File: config.mk
export PLATFORM = asap7
export DESIGN_NAME = pipe_stage_reg
export DESIGN_NICKNAME = d
export VERILOG_FILES = /design/src/rtl/pipe_stage_reg.sv
export SDC_FILE = /design/constraint.sdc
export NUM_CORES = 1
export LEC_CHECK = 0
export BUFFER_PORTS_ARGS = -buffer_cell BUFx2_ASAP7_75t_R
export CORE_MARGIN = 1
export CORE_UTILIZATION = 40
export CORNER = TC
export CTS_BUF_LIST = BUFx4_ASAP7_75t_R
export DETAILED_ROUTE_END_ITERATION = 10
export GPL_TIMING_DRIVEN = 0
export PLACE_DENSITY = 0.71
export REMOVE_ABC_BUFFERS = 1
export SLEW_MARGIN = 20
export SYNTH_ARGS = -nofsm -noshare
export SYNTH_HDL_FRONTEND = slang
export SYNTH_SLANG_ARGS = --single-unit
File: constraint.sdc
# times in ps, capacitances in fF
create_clock -name clk -period 364 [get_ports clk]
set_input_delay 109.2 -clock clk [delete_from_list [all_inputs] [get_ports clk]]
set_output_delay 109.2 -clock clk [all_outputs]
set_load 5 [all_outputs]
File: src/rtl/pipe_stage_reg.sv
// Parametrised pipeline stage register for the MIPS datapath.
// Carries a payload, a valid bit and a Tnew hazard field that is
// saturating-decremented on capture. Three stall behaviours are
// selected by MODE: 0 = bubble-on-stall, 1 = hold-on-stall,
// 2 = elastic valid/ready with a one-entry skid buffer.
// A saturating counter reports how many edges left the stage empty.
module pipe_stage_reg #(
  parameter int DW   = 32,
  parameter int TW   = 2,
  parameter int CW   = 8,
  parameter int MODE = 0
) (
  input  logic          clk,
  input  logic          rst,
  input  logic          in_valid,
  output logic          in_ready,
  input  logic [DW-1:0] in_data,
  input  logic [TW-1:0] in_tnew,
  input  logic          stall,
  input  logic          flush,
  output logic          out_valid,
  input  logic          out_ready,
  output logic [DW-1:0] out_data,
  output logic [TW-1:0] out_tnew,
  output logic [CW-1:0] bubble_cnt
);

  localparam bit IS_HOLD    = (MODE == 1);
  localparam bit IS_ELASTIC = (MODE == 2);

  // Tnew counts down one per stage but never wraps below zero.
  function automatic logic [TW-1:0] sat_dec(input logic [TW-1:0] t);
    return (t == '0) ? '0 : t - TW'(1);
  endfunction

  // Architectural state
  logic          r_out_valid;
  logic [DW-1:0] r_out_data;
  logic [TW-1:0] r_out_tnew;
  logic          r_skid_full;
  logic [DW-1:0] r_skid_data;
  logic [TW-1:0] r_skid_tnew;
  logic          r_in_ready;
  logic [CW-1:0] r_bubble_cnt;

  // Next-state values
  logic          w_nxt_out_valid;
  logic [DW-1:0] w_nxt_out_data;
  logic [TW-1:0] w_nxt_out_tnew;
  logic          w_nxt_skid_full;
  logic [DW-1:0] w_nxt_skid_data;
  logic [TW-1:0] w_nxt_skid_tnew;
  logic          w_nxt_in_ready;
  logic [CW-1:0] w_nxt_bubble_cnt;

  logic          w_accept;
  logic          w_consume;
  logic [TW-1:0] w_in_tnew_dec;

  assign w_accept      = in_valid & r_in_ready;
  assign w_consume     = r_out_valid & out_ready;
  assign w_in_tnew_dec = sat_dec(in_tnew);

  // Elastic mode uses the registered skid-empty flag so out_ready never
  // reaches in_ready combinationally; the other modes follow the stall.
  assign in_ready = IS_ELASTIC ? r_in_ready : ~stall;

  // Next-state selection for the output register, skid buffer and counter.
  always_comb begin
    // NOTE: every signal gets a default before any branch, so no path can
    // leave it unassigned and infer a latch.
    w_nxt_out_valid = r_out_valid;
    w_nxt_out_data  = r_out_data;
    w_nxt_out_tnew  = r_out_tnew;
    w_nxt_skid_full = r_skid_full;
    w_nxt_skid_data = r_skid_data;
    w_nxt_skid_tnew = r_skid_tnew;
    w_nxt_in_ready  = r_in_ready;

    if (IS_ELASTIC) begin
      if (flush) begin
        // Kill both slots; a same-cycle accept is discarded.
        w_nxt_out_valid = 1'b0;
        w_nxt_out_data  = '0;
        w_nxt_out_tnew  = '0;
        w_nxt_skid_full = 1'b0;
      end else if (!r_out_valid || w_consume) begin
        // Output slot is free this edge: the skid entry is older, so it
        // goes first; otherwise take the accepted input directly.
        if (r_skid_full) begin
          w_nxt_out_valid = 1'b1;
          w_nxt_out_data  = r_skid_data;
          w_nxt_out_tnew  = r_skid_tnew;
          w_nxt_skid_full = 1'b0;
        end else if (w_accept) begin
          w_nxt_out_valid = 1'b1;
          w_nxt_out_data  = in_data;
          w_nxt_out_tnew  = w_in_tnew_dec;
        end else begin
          w_nxt_out_valid = 1'b0;
        end
      end else if (w_accept) begin
        // Output is stuck downstream: park the new entry in the skid.
        w_nxt_skid_full = 1'b1;
        w_nxt_skid_data = in_data;
        w_nxt_skid_tnew = w_in_tnew_dec;
      end
      w_nxt_in_ready = !w_nxt_skid_full;
    end else begin
      if (flush || (stall && !IS_HOLD)) begin
        // Insert a bubble: the whole payload is zeroed, not just valid.
        w_nxt_out_valid = 1'b0;
        w_nxt_out_data  = '0;
        w_nxt_out_tnew  = '0;
      end else if (!stall) begin
        w_nxt_out_valid = in_valid;
        w_nxt_out_data  = in_data;
        w_nxt_out_tnew  = w_in_tnew_dec;
      end
      // Remaining case is a HOLD stall: defaults keep everything.
    end

    // Count edges that leave the stage empty, sticking at all-ones.
    w_nxt_bubble_cnt = r_bubble_cnt;
    if (!w_nxt_out_valid && (r_bubble_cnt != '1)) begin
      w_nxt_bubble_cnt = r_bubble_cnt + CW'(1);
    end
  end

  // State register with synchronous, active-high reset.
  always_ff @(posedge clk) begin
    // NOTE: sequential state is written with non-blocking assignments so
    // every register samples the pre-edge values computed above.
    if (rst) begin
      // NOTE: the payload registers are reset too, because downstream
      // stages and the hazard unit observe out_data/out_tnew directly.
      r_out_valid  <= 1'b0;
      r_out_data   <= '0;
      r_out_tnew   <= '0;
      r_skid_full  <= 1'b0;
      r_skid_data  <= '0;
      r_skid_tnew  <= '0;
      r_in_ready   <= 1'b0;
      r_bubble_cnt <= '0;
    end else begin
      r_out_valid  <= w_nxt_out_valid;
      r_out_data   <= w_nxt_out_data;
      r_out_tnew   <= w_nxt_out_tnew;
      r_skid_full  <= w_nxt_skid_full;
      r_skid_data  <= w_nxt_skid_data;
      r_skid_tnew  <= w_nxt_skid_tnew;
      r_in_ready   <= w_nxt_in_ready;
      r_bubble_cnt <= w_nxt_bubble_cnt;
    end
  end

  assign out_valid  = r_out_valid;
  assign out_data   = r_out_data;
  assign out_tnew   = r_out_tnew;
  assign bubble_cnt = r_bubble_cnt;

endmodule

==> flow_summary.toml, run 1 <==
[min_path]
min_to = "bubble_cnt[7]"
min-delay-start = "bubble_cnt[7]"
whs_path_depth = 1
worstHoldPathType = "flip-flop to flip-flop"

[sta]
rsz0062_at_grt = "false"
setup_viol = 0
setup-tns-final_ps = 0
hold_viol = 0
max_freq_mhz = 2907
max_slew_margin_pct = 33.40
whs_ps = 57.68
final.period_utilization_pct = 94.49
min_period_ps = 343.9
fin_skew_ps = 2.933
slew_viol_final = 0
worstMarginPinSlew_ps = 213.1

[clocking]
cts.sink_count = 43
clk_pin_slew_ps = 25
cts_inserted_buffers = 5
cts_root_buf = "BUFx4"
clockBufferDepth = 2
hold_buffers = 0
cts_tree = "built"
htreeDepth = 2
clock_latency_ps = 56

[logic_synthesis]
yosysUniqueCellTypes = 18
netlist.area_leader.share_pct = 58.11
synth_area_per_cell_um2 = 0.1300
syn-cell-area_um2 = 21.58
synth.ff_latch_count = 43
syn_inst = 166
synthFlopType = "DFFHQNx1"
synth_seq_area_share_pct = 58.11
yosysTopAreaCell = "DFFHQNx1"
synth_area_leaders = "DFFHQNx1 (58%), AND3x1 (15%), INVx1 (9.7%), BUFx2 (2.4%), OR3x1 (2.0%)"
synth_warnings = 1
async_flop_share_pct = 0

[pwr]
p_leak_nw = 25.53
power_density_nw_per_um2 = 8627
p_total_mw = 0.2504
vdd_ir_drop_max_v = 0.002176

[critical_path]
startpoint = "stall"
crit_top_cell = "BUFx2"
critPathTopFamily = "buffers and inverters"
reg2reg_to = "bubble_cnt[6]"
r2r_start = "bubble_cnt[0]"
r2r_setup_slack_ps = 112
slowest_stage = "BUFx2"
critPathBufInv = 3
worstPathRequired_ps = 255
crit_path_end_kind = "primary output"
cp.arrival_ps = 235
crit_chain = "BUFx2 > INVx2 > BUFx2"
cpPeakStageDelay_ps = 48
crit_fanout = 34
startpoint_type = "primary input"
path_class = "primary input to primary output"
r2r_cells = 4

[layout]
final_util_pct = 56.72
finalNetCount = 286
insertedDiodeCount = 0
fillCellCount = 276
syn2layout_area_growth_pct = 34.53
drive_gt1_share_pct = 38.46

[floorplan]
start_util_pct = 42.16
rows = 26
chipWidth_um = 9.344
dieArea_um2 = 87.31
io_pins = 84
core_area_um2 = 51.18
die_h_um = 9.344

[routing]
viasPerCell = 5.054
num_vias = 1511
totalWireLength_um = 405
wire_per_inst_um = 1.355
drt-initial-drc-count = 26
drtAntennaViolNets = 0
remaining_drc_errors = 0
drt_first_pass_iters = 4

[global_routing]
grt_use_total_pct = 5.744
use_m2_pct = 12.59
grt_max_degree = 35
grt_pass1_wl_um = 640
gr-total-overflow = 0
grt_pass1_vias = 1496
use_m4_pct = 3.797
grtUsagem3_pct = 8.963
grt-busiest-layer = "M2"

[flow_run]
cap_violations = 0

[outcome]
status = "completed"

[placement]
dpl.hpwl_um = 318.2
portBuffers = 82
routabilityCongestion = 0.4906
## logic make-up after synthesis
logic type	count (synthesis)	synth area share, %
and+or+nand+nor	57	23.58
buffers and inverters	57	13.45
DFF	43	58.11
AOI/OAI and AO/OA	9	4.865
## state kept, by name, indices dropped and copies added (netlist names)
| name | flops |
|---|---|
| out_tnew | 2 |
| bubble_cnt | 8 |
| out_valid | 1 |
| out_data | 32 |
## how the worst max path moves through the flow
stage          cells past startpoint  slack, ps        to
2_1_floorplan                      1         47  in_ready
3_3_place_gp                       3        -41  in_ready
3_5_place_dp                       3        -39  in_ready
4_1_cts                            3         20  in_ready
5_1_grt                            3         15  in_ready
6_report                           3         20  in_ready
## cell usage in the layout (no fill, tap or decap)
master,Yosys,routed
OR5x1,1,1
INVx4,0,1
NAND2x1,3,3
OR4x1,4,4
INVx3,0,2
OR3x1,5,5
INVx1,48,47
BUFx2,7,82
OR2x2,1,1
AO21x1,2,2
AOI21x1,1,1
INVx2,0,1
NOR2x1,4,4
AOI211x1,1,1
DFFHQNx1,43,43
OAI21x1,3,3
AND4x1,1,1
AND2x2,1,1
OA211x2,2,2
AND3x1,37,37
BUFx4,0,5
## final cells by class
| type | instances | area (µm²) | share of cell area [%] |
|---|---|---|---|
| clock inverters | 3 | 0.2333 | 0.8036 |
| inverters | 48 | 2.114 | 7.283 |
| clock buffers | 5 | 0.5103 | 1.758 |
| multi-input cells | 66 | 6.138 | 21.15 |
| repair buffers | 82 | 5.978 | 20.59 |
| well taps | 52 | 1.516 | 5.224 |
| flip-flops and latches | 43 | 12.54 | 43.19 |
## metal layers
metal,part of all wire [%],vias to the layer above,routed length [µm]
M1,-,667,-
M2,38,693,154
M3,38,118,153
M4,17,33,68
M5,7.2,0,29
M6,0,0,0
M7,0,-,0
## report_power, final
group	internal [mW]	switching, mW	total [mW]
Combinational	0.0127	0.0166	0.0293
Clock	0.0286	0.0470	0.0755
Sequential	0.143	0.00232	0.146
## cell usage after synthesis (2+ instances only)
| library cell | count |
|---|---|
| INVx1 | 48 |
| DFFHQNx1 | 43 |
| AND3x1 | 37 |
| BUFx2 | 7 |
| OR3x1 | 5 |
| NOR2x1 | 4 |
| OR4x1 | 4 |
| NAND2x1 | 3 |
| OAI21x1 | 3 |
| AO21x1 | 2 |
| BUFx6f | 2 |
| OA211x2 | 2 |
## worst register-to-register path: cells and delay by family (launching register included)
kind / cells / stage delay (ps)
AOI/OAI and AO/OA: 2 / 76
DFF: 1 / 80
and+or+nand+nor: 2 / 92
## through the flow
step           std cells  setup slack (ps)  cell area, µm²
6_report             299             20.06           29.03
5_1_grt              299             15.49           29.03
4_1_cts              299             19.54           29.03
3_5_place_dp         291            -39.44           28.27
3_3_place_gp         291            -40.69           28.27
2_1_floorplan        157             46.81           20.78
## timing repair
item	in CTS	in global routing
gates resized for setup	1	0
setup endpoints to repair	1	0
setup buffers	0	0
Note: power is estimated with default switching activity, not from simulation.
==> run 2: changes to the inputs <==
--- a/config.mk
+++ b/config.mk
@@ -5,6 +5,7 @@
 export SDC_FILE = /design/constraint.sdc
 export NUM_CORES = 1
 export LEC_CHECK = 0
+export ABC_AREA = 1
 export BUFFER_PORTS_ARGS = -buffer_cell BUFx2_ASAP7_75t_R
 export CORE_MARGIN = 1
 export CORE_UTILIZATION = 40
@@ -12,7 +13,7 @@
 export CTS_BUF_LIST = BUFx4_ASAP7_75t_R
 export DETAILED_ROUTE_END_ITERATION = 10
 export GPL_TIMING_DRIVEN = 0
-export PLACE_DENSITY = 0.71
+export PLACE_DENSITY = 0.67
 export REMOVE_ABC_BUFFERS = 1
 export SLEW_MARGIN = 20
 export SYNTH_ARGS = -nofsm -noshare
==> run 2 against run 1 <==
- largest power group unchanged
- highest routed layer unchanged
- synthesized cell count grew 48%
- register-to-register slack improved by 40 ps
- first-iteration DRC count decreased by 19%
==> flow_summary.toml, run 2 <==
[layout]
register_area_um2 = 12.54
fillCellCount = 417
drive_gt1_share_pct = 43.87
multi_input_area_um2 = 13.82
layoutNonFillerInstCount = 388
syn2layout_area_growth_pct = 26.29
final_common_cell = "BUFx2"
insertedDiodeCount = 0
mostFrequentLayoutCells = "BUFx2 (82), INVx1 (45), DFFHQNx1 (43), NOR2x1 (41), AND2x2 (37)"
finalNetCount = 365
largest_register_ffs = 32

[floorplan]
chipWidth_um = 10.57
io_pins = 84
die_h_um = 10.57
dieArea_um2 = 111.8
rows = 31
start_util_pct = 41.16
core_area_um2 = 71.41

[sta]
final.period_utilization_pct = 97.51
max_slew_margin_pct = 55.05
min_period_ps = 354.9
slew_viol_final = 0
max_freq_mhz = 2818
fin_skew_ps = 2.969
rsz0062_at_grt = "false"
setup_viol = 0
fin_ws_ps = 9.076
hold_viol = 0
worstMarginPinSlew_ps = 143.8

[logic_synthesis]
yosysUniqueCellTypes = 22
synth_warnings = 1
syn_inst = 246
syn-cell-area_um2 = 29.39
synth.ff_latch_count = 43
yosysTopAreaCell = "DFFHQNx1"
synth_area_per_cell_um2 = 0.1195
synthFlopType = "DFFHQNx1"
netlist.area_leader.share_pct = 42.66
synth.most_common_cell = "INVx1"
netlist_top_cells_count = "INVx1 (45), DFFHQNx1 (43), NOR2x1 (41)"
synth_seq_area_share_pct = 42.66
async_flop_share_pct = 0
synth_area_leaders = "DFFHQNx1 (43%), NOR2x1 (12%), AND2x2 (11%), AO21x1 (10%), INVx1 (6.7%)"

[flow_run]
cap_violations = 0

[pwr]
p_total_mw = 0.2599
power_density_nw_per_um2 = 7001
vdd_ir_drop_max_v = 0.002021
p_leak_nw = 34.34

[clocking]
cts_root_buf = "BUFx4"
cts_resized = 2
cts_setup_buffers = 0
htreeDepth = 2
cts_inserted_buffers = 5
clockBufferDepth = 2
clock_latency_ps = 56
cts_tree = "built"
cts.sink_count = 43
hold_buffers = 0
clk_pin_slew_ps = 24

[global_routing]
gr-total-overflow = 0
grt_pass1_vias = 1961
grt_use_total_pct = 5.683
grt_pass1_wl_um = 827
grt_max_degree = 68

[routing]
num_vias = 2018
wire_per_inst_um = 1.299
drtAntennaViolNets = 0
viasPerCell = 5.201
drt-initial-drc-count = 21
remaining_drc_errors = 0
totalWireLength_um = 504
drt_first_pass_iters = 2

[critical_path]
path_class = "primary input to primary output"
crit_fanout = 67
worstPathRequired_ps = 255
crit_path_end_kind = "primary output"
startpoint_type = "primary input"
cp.arrival_ps = 246

[placement]
portBuffers = 82
place_ws_ps = -27.33
routabilityCongestion = 0.5003
dpl.hpwl_um = 381.7
placedCellCount = 380

[min_path]
worstHoldPathType = "flip-flop to flip-flop"

[outcome]
status = "completed"
## run 2: cell types whose count changed in the layout (fill, tap and decap cells not counted), moves of 4 or more
cell	change
OAI21x1	+4
OR3x1	-5
NOR2x1	+37
AO21x1	+32
AND2x2	+36
AND3x1	-34
NOR2x2	+6
## run 2: through the flow
stage               utilization (%)  cell area (µm²)  hold WS, ps  setup TNS, ps
global placement              50.84            36.30        59.99         -86.30
floorplan                         -            28.52        56.15              0
CTS                           51.96            37.11        60.48              0
global route                  51.98            37.12        64.39              0
detailed placement            50.86            36.32        60.58         -27.33
finish                        51.98            37.12        60.31              0
## run 2: final timing paths
path | slack, ps | endpoint | start | cells past startpoint
max | 9 | in_ready | stall | 3
min | 60 | bubble_cnt[7] | bubble_cnt[7] | 1
max reg2reg | 153 | bubble_cnt[3] | bubble_cnt[0] | 5
min reg2reg | 60 | bubble_cnt[7] | bubble_cnt[7] | 1
## run 2: report_power, final
| part | switching, mW | total [mW] | internal [mW] |
|---|---|---|---|
| clock network | 0.0451 | 0.0772 | 0.0320 |
| logic | 0.0207 | 0.0376 | 0.0168 |
| registers | 0.00257 | 0.145 | 0.143 |
## run 2: worst max-delay path, cell delays in order
cell and delay [ps]:
BUFx2 27, INVx6 36, BUFx2 49
## run 2: layer usage
layer | track usage [%] | part of all wire (%) | wire length (µm) | vias to the layer above
M1 | - | - | - | 892
M2 | 13.13 | 42 | 214 | 974
M3 | 9.560 | 39 | 198 | 110
M4 | 2.592 | 11 | 55 | 42
M5 | 2.850 | 6.9 | 35 | 0
M6 | 0 | 0 | 0 | 0
M7 | 0 | 0 | 0 | -
## run 2: cell families after synthesis
group | share of synthesized area, %
AND/OR/NAND/NOR | 32.29
buffers and inverters | 10.32
flip-flops | 42.66
AO/OA/AOI/OAI | 14.73
## run 2: area by class of cell
| class | count | area share (%) |
|---|---|---|
| clock buffers | 6 | 1.650 |
| clock inverters | 2 | 0.3928 |
| multi-input cells | 145 | 37.23 |
| flip-flops and latches | 43 | 33.78 |
| repair buffers | 82 | 16.10 |
| well taps | 62 | 4.870 |
| inverters | 48 | 5.970 |
==> run 3: changes to the inputs <==
--- a/config.mk
+++ b/config.mk
@@ -7,7 +7,7 @@
 export LEC_CHECK = 0
 export ABC_AREA = 1
 export BUFFER_PORTS_ARGS = -buffer_cell BUFx2_ASAP7_75t_R
-export CORE_MARGIN = 1
+export CORE_MARGIN = 0.75
 export CORE_UTILIZATION = 40
 export CORNER = TC
 export CTS_BUF_LIST = BUFx4_ASAP7_75t_R
==> run 3 against run 2 <==
- register-to-register slack better by 2 ps
- fmax fell by 1.2%
- critical path type unchanged
- hold slack lost 0.99 ps
- combinational power hardly changed
==> flow_summary.toml, run 3 (same netlist as run 2, synthesis figures left out) <==
[layout]
syn2layout_area_growth_pct = 26.24
design_area_um2 = 37.11
final_util_pct = 51.96
layoutNonFillerInstCount = 388
largest_register_ffs = 32
fillCellCount = 424
drive_gt1_share_pct = 43.87
mostFrequentLayoutCells = "BUFx2 (82), INVx1 (45), DFFHQNx1 (43), NOR2x1 (41), AND2x2 (37)"
final_common_cell = "BUFx2"
finalNetCount = 365
insertedDiodeCount = 0

[min_path]
worstHoldPathType = "flip-flop to flip-flop"

[flow_run]
cap_violations = 0

[clocking]
cts.sink_count = 43
clk_pin_slew_ps = 24
cts_root_buf = "BUFx4"
clock_latency_ps = 56
cts_inserted_buffers = 5
htreeDepth = 2
cts_tree = "built"
clockBufferDepth = 2
hold_buffers = 0

[sta]
fin_skew_ps = 2.802
min_period_ps = 359.2
max_freq_mhz = 2784
final.period_utilization_pct = 98.69
whs_ps = 59.32
worstMarginPinSlew_ps = 163.5
max_slew_margin_pct = 48.92
hold_viol = 0
rsz0062_at_grt = "false"
slew_viol_final = 0
setup_viol = 0

[placement]
dpl.hpwl_um = 369.2
placedCellCount = 380
routabilityCongestion = 0.5213
portBuffers = 82
postPlaceCellArea_um2 = 36.32

[floorplan]
die_h_um = 10.07
rows = 31
io_pins = 84
chipWidth_um = 10.07
core_area_um2 = 71.41
start_util_pct = 41.16
dieArea_um2 = 101.4

[routing]
num_vias = 1994
viasPerCell = 5.139
drt-initial-drc-count = 66
drtAntennaViolNets = 0
remaining_drc_errors = 0
wire_per_inst_um = 1.268
totalWireLength_um = 492
drt_first_pass_iters = 2

[critical_path]
reg2reg_to = "bubble_cnt[3]"
startpoint_type = "primary input"
crit_fanout = 67
crit_end = "in_ready"
r2r_cells = 5
r2r_setup_slack_ps = 154
r2r_start = "bubble_cnt[0]"
crit_path_end_kind = "primary output"
cp.arrival_ps = 250
startpoint = "stall"
worstPathRequired_ps = 255
path_class = "primary input to primary output"

[global_routing]
grt_pass1_wl_um = 807
grt_pass1_vias = 1975
grt_max_degree = 68
grt_use_total_pct = 6.073
gr-total-overflow = 0

[pwr]
power_density_nw_per_um2 = 7018
pwr-share-comb_pct = 14.4
switching_share_pct = 26.46
p_sw_mw = 0.06892
internal-power_mw = 0.1915
vdd_ir_drop_max_v = 0.001904
p_leak_nw = 34.31
clock_power_share_pct = 29.9
p_seq_share_pct = 55.7
p_total_mw = 0.2604

[outcome]
status = "completed"
run 3: final cells by class:
class	count	area (µm²)	area share, %
multi-input cells	145	13.82	37.25
flip-flops and latches	43	12.54	33.79
repair buffers	82	5.978	16.11
well taps	62	1.808	4.872
inverters	48	2.202	5.933
clock inverters	2	0.1458	0.3929
clock buffers	6	0.6124	1.650
run 3: repair_timing:
item / in CTS / in global routing
endpoints found under the hold margin: 0 / 0
setup buffers: 0 / 0
setup endpoints to repair: 1 / 0
gates resized for setup: 2 / 0
run 3: metal layers:
metal | up-vias | routed length, µm | GRT usage (%)
M1 | 892 | - | -
M2 | 962 | 214 | 14.49
M3 | 100 | 204 | 10.55
M4 | 40 | 51 | 2.801
M5 | 0 | 22 | 2.032
M6 | 0 | 0 | 0
M7 | - | 0 | 0
run 3: power groups by stage:
stage	clock network (mW)	logic, mW	registers, mW
2_1_floorplan	0	0.0248	0.151
6_report	0.0778	0.0375	0.145
5_1_grt	0.0838	0.0393	0.145
4_1_cts	0.0799	0.0379	0.145
3_5_place_dp	0	0.0376	0.151
3_3_place_gp	0	0.0377	0.151
run 3: critical path, cell delays in order:
cell,delay [ps]
BUFx2,26
INVx5,41
BUFx2,50
run 3: how the worst min path moves through the flow:
stage,from,endpoint,slack (ps),depth (start not counted)
after detailed placement,bubble_cnt[7],bubble_cnt[7],60,1
final,bubble_cnt[7],bubble_cnt[7],59,1
after CTS,bubble_cnt[7],bubble_cnt[7],60,1
after global routing,bubble_cnt[7],bubble_cnt[7],61,1
after floorplan,bubble_cnt[7],bubble_cnt[7],56,1
after global placement,bubble_cnt[7],bubble_cnt[7],60,1
run 3: through the flow:
step | worst slack [ps] | setup TNS, ps
floorplan | 31.79 | 0
global placement | -69.43 | -77.52
detailed placement | -27.40 | -27.40
CTS | 10.26 | 0
global route | 0.4373 | 0
finish | 4.786 | 0
